File: config.mk
export PLATFORM = ihp-sg13g2
export DESIGN_NAME = tse_gxb_rx_reset_sequencer
export DESIGN_NICKNAME = d
export VERILOG_FILES = /design/src/rtl/tse_gxb_rx_reset_sequencer.sv
export SDC_FILE = /design/constraint.sdc
export NUM_CORES = 1
export LEC_CHECK = 0
export ABC_AREA = 0
export BUFFER_PORTS_ARGS = -buffer_cell sg13g2_buf_1
export CORE_MARGIN = 22
export CORE_UTILIZATION = 33
export CTS_CLUSTER_DIAMETER = 100
export DETAILED_ROUTE_END_ITERATION = 12
export PLACE_DENSITY = 0.55
export SLEW_MARGIN = 20
export SYNTH_ARGS = -nofsm -noshare
export SYNTH_HDL_FRONTEND = slang
export SYNTH_SLANG_ARGS = --single-unit
export TNS_END_PERCENT = 5
File: constraint.sdc
create_clock -name clk -period 1.5 [get_ports clk]
set_clock_uncertainty 0.15 [all_clocks]
set_input_delay 0.3 -clock clk [delete_from_list [all_inputs] [get_ports clk]]
set_output_delay 0.3 -clock clk [all_outputs]
set_load 0.03 [all_outputs]
File: src/rtl/tse_gxb_rx_reset_sequencer.sv
// ============================================================================
// Module   : tse_gxb_rx_reset_sequencer
// Brief    : Transceiver RX reset sequencing: analog reset, lock-to-data wait,
//            word-alignment wait and link monitoring with restart counting.
// Revision : 1.0 - initial release
// ============================================================================
`default_nettype none

module tse_gxb_rx_reset_sequencer #(
    parameter int unsigned ANALOG_HOLD  = 16,
    parameter int unsigned LTD_WAIT     = 1000,
    parameter int unsigned SYNC_TIMEOUT = 65535,
    parameter int unsigned SYNC_LOSS    = 4
) (
    input  logic       clk,
    input  logic       reset,
    input  logic       pll_locked,
    input  logic       rx_freqlocked,
    input  logic       pcs_sync,
    output logic       rx_analogreset,
    output logic       rx_digitalreset,
    output logic       pcs_reset,
    output logic       link_ready,
    output logic [2:0] state,
    output logic [7:0] restart_count
);

    typedef enum logic [2:0] {
        ANALOG_RST = 3'd0,
        WAIT_LTD   = 3'd1,
        WAIT_SYNC  = 3'd2,
        LINK_UP    = 3'd3
    } state_t;

    localparam logic [19:0] ANALOG_HOLD_C  = 20'(ANALOG_HOLD);
    localparam logic [19:0] LTD_WAIT_C     = 20'(LTD_WAIT);
    localparam logic [19:0] SYNC_TIMEOUT_C = 20'(SYNC_TIMEOUT);
    localparam logic [19:0] SYNC_LOSS_C    = 20'(SYNC_LOSS);

    logic [1:0]  pll_sync_q,  pll_sync_d;
    logic [1:0]  ltd_sync_q,  ltd_sync_d;
    state_t      state_q,     state_d;
    logic [19:0] cnt_q,       cnt_d;
    logic [7:0]  restart_q,   restart_d;
    logic        analog_rst_q,  analog_rst_d;
    logic        digital_rst_q, digital_rst_d;
    logic        pcs_rst_q,     pcs_rst_d;
    logic        link_ready_q,  link_ready_d;

    logic        pll_s;
    logic        ltd_s;
    logic [19:0] cnt_inc;
    logic        restart_evt;

    assign pll_s   = pll_sync_q[1];
    assign ltd_s   = ltd_sync_q[1];
    assign cnt_inc = cnt_q + 20'd1;

    always_comb begin
        pll_sync_d  = {pll_sync_q[0], pll_locked};
        ltd_sync_d  = {ltd_sync_q[0], rx_freqlocked};
        state_d     = state_q;
        cnt_d       = cnt_inc;
        restart_evt = 1'b0;

        // Branch order encodes priority: PLL loss, freqlock loss, sync
        // timeout/loss, then the normal forward step.
        case (state_q)
            ANALOG_RST: begin
                if (!pll_s) begin
                    cnt_d = '0;
                end else if (cnt_inc == ANALOG_HOLD_C) begin
                    state_d = WAIT_LTD;
                end
            end
            WAIT_LTD: begin
                if (!pll_s) begin
                    state_d     = ANALOG_RST;
                    restart_evt = 1'b1;
                end else if (!ltd_s) begin
                    cnt_d = '0;
                end else if (cnt_inc == LTD_WAIT_C) begin
                    state_d = WAIT_SYNC;
                end
            end
            WAIT_SYNC: begin
                if (!pll_s) begin
                    state_d     = ANALOG_RST;
                    restart_evt = 1'b1;
                end else if (!ltd_s) begin
                    state_d = WAIT_LTD;
                end else if (!pcs_sync && (cnt_inc == SYNC_TIMEOUT_C)) begin
                    state_d     = ANALOG_RST;
                    restart_evt = 1'b1;
                end else if (pcs_sync) begin
                    state_d = LINK_UP;
                end
            end
            LINK_UP: begin
                if (!pll_s) begin
                    state_d     = ANALOG_RST;
                    restart_evt = 1'b1;
                end else if (!ltd_s) begin
                    state_d = WAIT_LTD;
                end else if (pcs_sync) begin
                    cnt_d = '0;
                end else if (cnt_inc == SYNC_LOSS_C) begin
                    state_d = WAIT_SYNC;
                end
            end
            default: begin
                state_d = ANALOG_RST;
            end
        endcase

        if (state_d != state_q) begin
            cnt_d = '0;
        end

        restart_d = restart_q;
        if (restart_evt && (restart_q != 8'hFF)) begin
            restart_d = restart_q + 8'd1;
        end

        // Outputs decode the next state so they move on the same edge as state.
        analog_rst_d  = (state_d == ANALOG_RST);
        digital_rst_d = (state_d == ANALOG_RST) || (state_d == WAIT_LTD);
        link_ready_d  = (state_d == LINK_UP);
        pcs_rst_d     = digital_rst_q;
    end

    always_ff @(posedge clk or posedge reset) begin
        if (reset) begin
            pll_sync_q    <= 2'b00;
            ltd_sync_q    <= 2'b00;
            state_q       <= ANALOG_RST;
            cnt_q         <= '0;
            restart_q     <= '0;
            analog_rst_q  <= 1'b1;
            digital_rst_q <= 1'b1;
            pcs_rst_q     <= 1'b1;
            link_ready_q  <= 1'b0;
        end else begin
            pll_sync_q    <= pll_sync_d;
            ltd_sync_q    <= ltd_sync_d;
            state_q       <= state_d;
            cnt_q         <= cnt_d;
            restart_q     <= restart_d;
            analog_rst_q  <= analog_rst_d;
            digital_rst_q <= digital_rst_d;
            pcs_rst_q     <= pcs_rst_d;
            link_ready_q  <= link_ready_d;
        end
    end

    assign rx_analogreset  = analog_rst_q;
    assign rx_digitalreset = digital_rst_q;
    assign pcs_reset       = pcs_rst_q;
    assign link_ready      = link_ready_q;
    assign state           = state_q;
    assign restart_count   = restart_q;

endmodule

`default_nettype wire

==> summary.md <==
| Metric | Value |
|---|---|
| Cell row count | 27 |
| Metal2 wire length | ~3400 um |
| Final Cell Area | roughly 4400 um2 |
| Worst slew pin tran | approximately 250 ps |
| GPL Wtd Cong | about 0.47 |
| Ys Warns | 1 |
| First-pass GRT wire length | 9890 um |
| Power per cell area | around 450 nW/um2 |
| RSZ-0062 raised after global routing | true |
| Placed cell count | between 200 and 300 |
| Final Slew Violations | 0 |
| PortBufs | 18 |
| Routed len/inst | ~22 um |
| Crit. End Element | register |
| R2r worst-path depth | 8 |
| Worst path arrival time | ~1500 ps |
| Req. time, crit path | 1460 ps |
| Placed cell areas | around 4000 um2 |
| Hold crit path type | register to register |
| Combinational power share | 0.036 |
| R2r endpoint | cnt_q[17]$_DFF_PP0_ |
| Share of layout cells above drive strength 1 | 0.227 |
| Final hold slack | around 47 ps |
| Endpoint with the worst hold slack | ltd_sync_q[1]$_DFF_PP0_ |
| Die height | between 100 and 150 um |
| Clk buf depth | 2 |
| Synth Cell Area | 3540 um2 |
| Vias in the first global route | 1703 |
| Seq cells post-synth | 38 |
| Full die area | approximately 22000 um2 |
| Worst-path maximum fanout | 8 |
| Final Cycle Share | 1.00 |
| Max frequency | between 600 and 700 MHz |
| Largest delay contributor family on the critical path | simple AND/OR/NAND/NOR gates |
| Clk pwr share | 0.264 |
| Clock transition at the registers of the reported paths | about 50 ps |
| DR iter-0 viols | 65 |
| Tot Pwr | 1.96 mW |
| Min-delay src | ltd_sync_q[0]$_DFF_PP0_ |
| Metal3 GRT Util | 0.0627 |
| Die W | between 100 and 150 um |
| ANT cells | 0 |
| GR Util All Layers | 0.0408 |
| Core Box Area | around 11000 um2 |
| Grt Metal2 use | 0.106 |
| Tap cells | 0 |
| GR Metal4 Demand/Resource | 0 |
| Post-synthesis cell count | 196 |
| DR WL Metal4 | 55 um |
| Largest net degree at the start of global routing | 9 |
| Max-fanout violation count | 0 |
| Via count | approximately 1600 |
| Sequential power share | 0.700 |
| VDD IR max | 5530 uV |
| Startpoint types | register |
| CP Class | register to register |
| ANT nets after route | 0 |
| Min Tclk post-route | 1510 ps |
| Post-DR vias/cell | 5.65 |
| FF-to-FF setup slack | -5 ps |
| Sw Ratio | 0.154 |
| CTS tree | done |
| Outcome | complete, but fails checks |
| Fin util | 0.415 |
| WL final | around 6000 um |
| CP max stage cell | or4_2 |
| Global routing's busiest layer | Metal2 |
| Residual DRC count | 0 |
| Area delta synth->final | 23.5% |
| Syn_area_per_cell | around 18 um2 |
| Metal3 WL | around 2500 um |
| GRT overflow | 0 |
| Initial Util | 0.336 |
| HPWL after DPL | roughly 4500 um |
| Pint | between 1.5 and 2 mW |
| CP cell instances | nand4_1 > buf_4 > o21ai_1 > a21o_2 > a221oi_1 > or4_2 > buf_8 > nor2_2 |
| Net switching power | between 0.3 and 0.4 mW |
| WP buf/inv | 2 |
| Top Ports | 20 |
| Critical R2R Launch | cnt_q[5]$_DFF_PP0_ |
| Fillers | 665 |
| Nets | about 280 |
| Netlist cell types | 36 |
| Sequential area share after synthesis | 0.526 |
| Final non-filler cell total | 278 |
| Initial antenna violation count | 0 |
| Htree depth | 3 |
| Hold Path Depth | 0 |
| Top FF cell, synth | dfrbpq_1 |
| Num CTS Buffers | 9 |
| Max cap viols | 0 |
| TritonCTS Sinks | 38 |
| Endpoints failing hold | 0 |
| Leakage | 401 nW |
| First-pass iteration count of the detailed router | 4 |
| Violated checks | negative setup slack |
| Setup violations, final | 6 |
| Pre-CTS setup slack | -56.4 ps |
| Sum Neg Setup Slack | -22.2 ps |
| PnR worst setup slack | -5.46 ps |
| Synthesized Nets | around 200 |
| Worst-Skew Late Latency | between 200 and 250 ps |
| CP peak stage delay | about 290 ps |
| Clk root buf | buf_4 |
| Slew headroom | 0.900 |
## worst max-delay path by stage
stage / startpoint / to / cells past startpoint
4_1_cts: cnt_q[5]$_DFF_PP0_ / cnt_q[17]$_DFF_PP0_ / 8
3_3_place_gp: cnt_q[16]$_DFF_PP0_ / cnt_q[3]$_DFF_PP0_ / 7
6_report: cnt_q[5]$_DFF_PP0_ / cnt_q[17]$_DFF_PP0_ / 8
2_1_floorplan: cnt_q[2]$_DFF_PP0_ / cnt_q[0]$_DFF_PP0_ / 7
5_1_grt: cnt_q[5]$_DFF_PP0_ / cnt_q[19]$_DFF_PP0_ / 8
3_5_place_dp: cnt_q[16]$_DFF_PP0_ / cnt_q[4]$_DFF_PP0_ / 7
## routing by layer
| layer | up-vias | part of all wire |
|---|---|---|
| Metal2 | 697 | 0.57 |
| Metal4 | 0 | 0.0092 |
| Metal3 | 16 | 0.42 |
| Metal5 | - | 0 |
| Metal1 | 857 | - |
## registers in the layout (all words and copies together) (netlist names)
name / flops
rx_analogreset: 1
rx_digitalreset: 1
link_ready: 1
pcs_reset: 1
cnt_q: 20
state: 2
ltd_sync_q: 2
restart_count: 8
pll_sync_q: 2
## cells in the final DEF (no fill, tap or decap), types with 7 or more instances in the layout
cell and instances:
buf_1 62, buf_4 12, dfrbpq_1 34, inv_1 15
nand2_1 11, nand3_1 11, nand4_1 9, nor2_1 11
nor2_2 21, xnor2_1 7, xor2_1 15
## Yosys cell counts (6+ instances only)
cell       n  area (um2)
xnor2_1    7         102
nand3_1   11        99.8
inv_1     13        70.8
xor2_1    15         218
nor2_2    20         218
nand2_1   12        87.1
nand4_1    9        98.0
nor4_1     6        65.3
dfrbpq_1  38        1860
nor2_1    12        87.1
## power groups by stage
| stage | clock network (mW) | registers [mW] | logic, mW |
|---|---|---|---|
| 2_1_floorplan | 0 | 1.39 | 0.0381 |
| 3_3_place_gp | 0 | 1.39 | 0.0669 |
| 3_5_place_dp | 0 | 1.39 | 0.0673 |
| 4_1_cts | 0.532 | 1.37 | 0.0709 |
| 5_1_grt | 0.576 | 1.37 | 0.0776 |
| 6_report | 0.517 | 1.37 | 0.0706 |
## logic make-up after synthesis
family / Yosys count / synth area share
compound gates: 16 / 0.0497
xor+xnor: 22 / 0.0902
buf+inv: 17 / 0.0395
flops: 38 / 0.526
mux: 3 / 0.0154
other cells: 1 / 0.00205
simple gates: 99 / 0.277
## layout make-up
cell class / count / area [um2] / share of cell area
Inverter: 13 / 70.8 / 0.0162
Tie cell: 1 / 7.26 / 0.00166
Sequential cell: 38 / 1870 / 0.427
Clock buffer: 14 / 167 / 0.0382
Timing Repair Buffer: 70 / 635 / 0.145
Multi-Input combinational cell: 140 / 1610 / 0.369
Clock inverter: 2 / 10.9 / 0.00249
## repair_timing
| item | 4_1_cts | 5_1_grt |
|---|---|---|
| endpoints found under the hold margin | 2 | 0 |
| resized for setup | 3 | 9 |
| pin swaps | 1 | 2 |
| endpoints found under the setup margin | 24 | 28 |
| hold buffers | 2 | 0 |
| setup buffers | 1 | 1 |
Power figures use the tool's default switching activity.
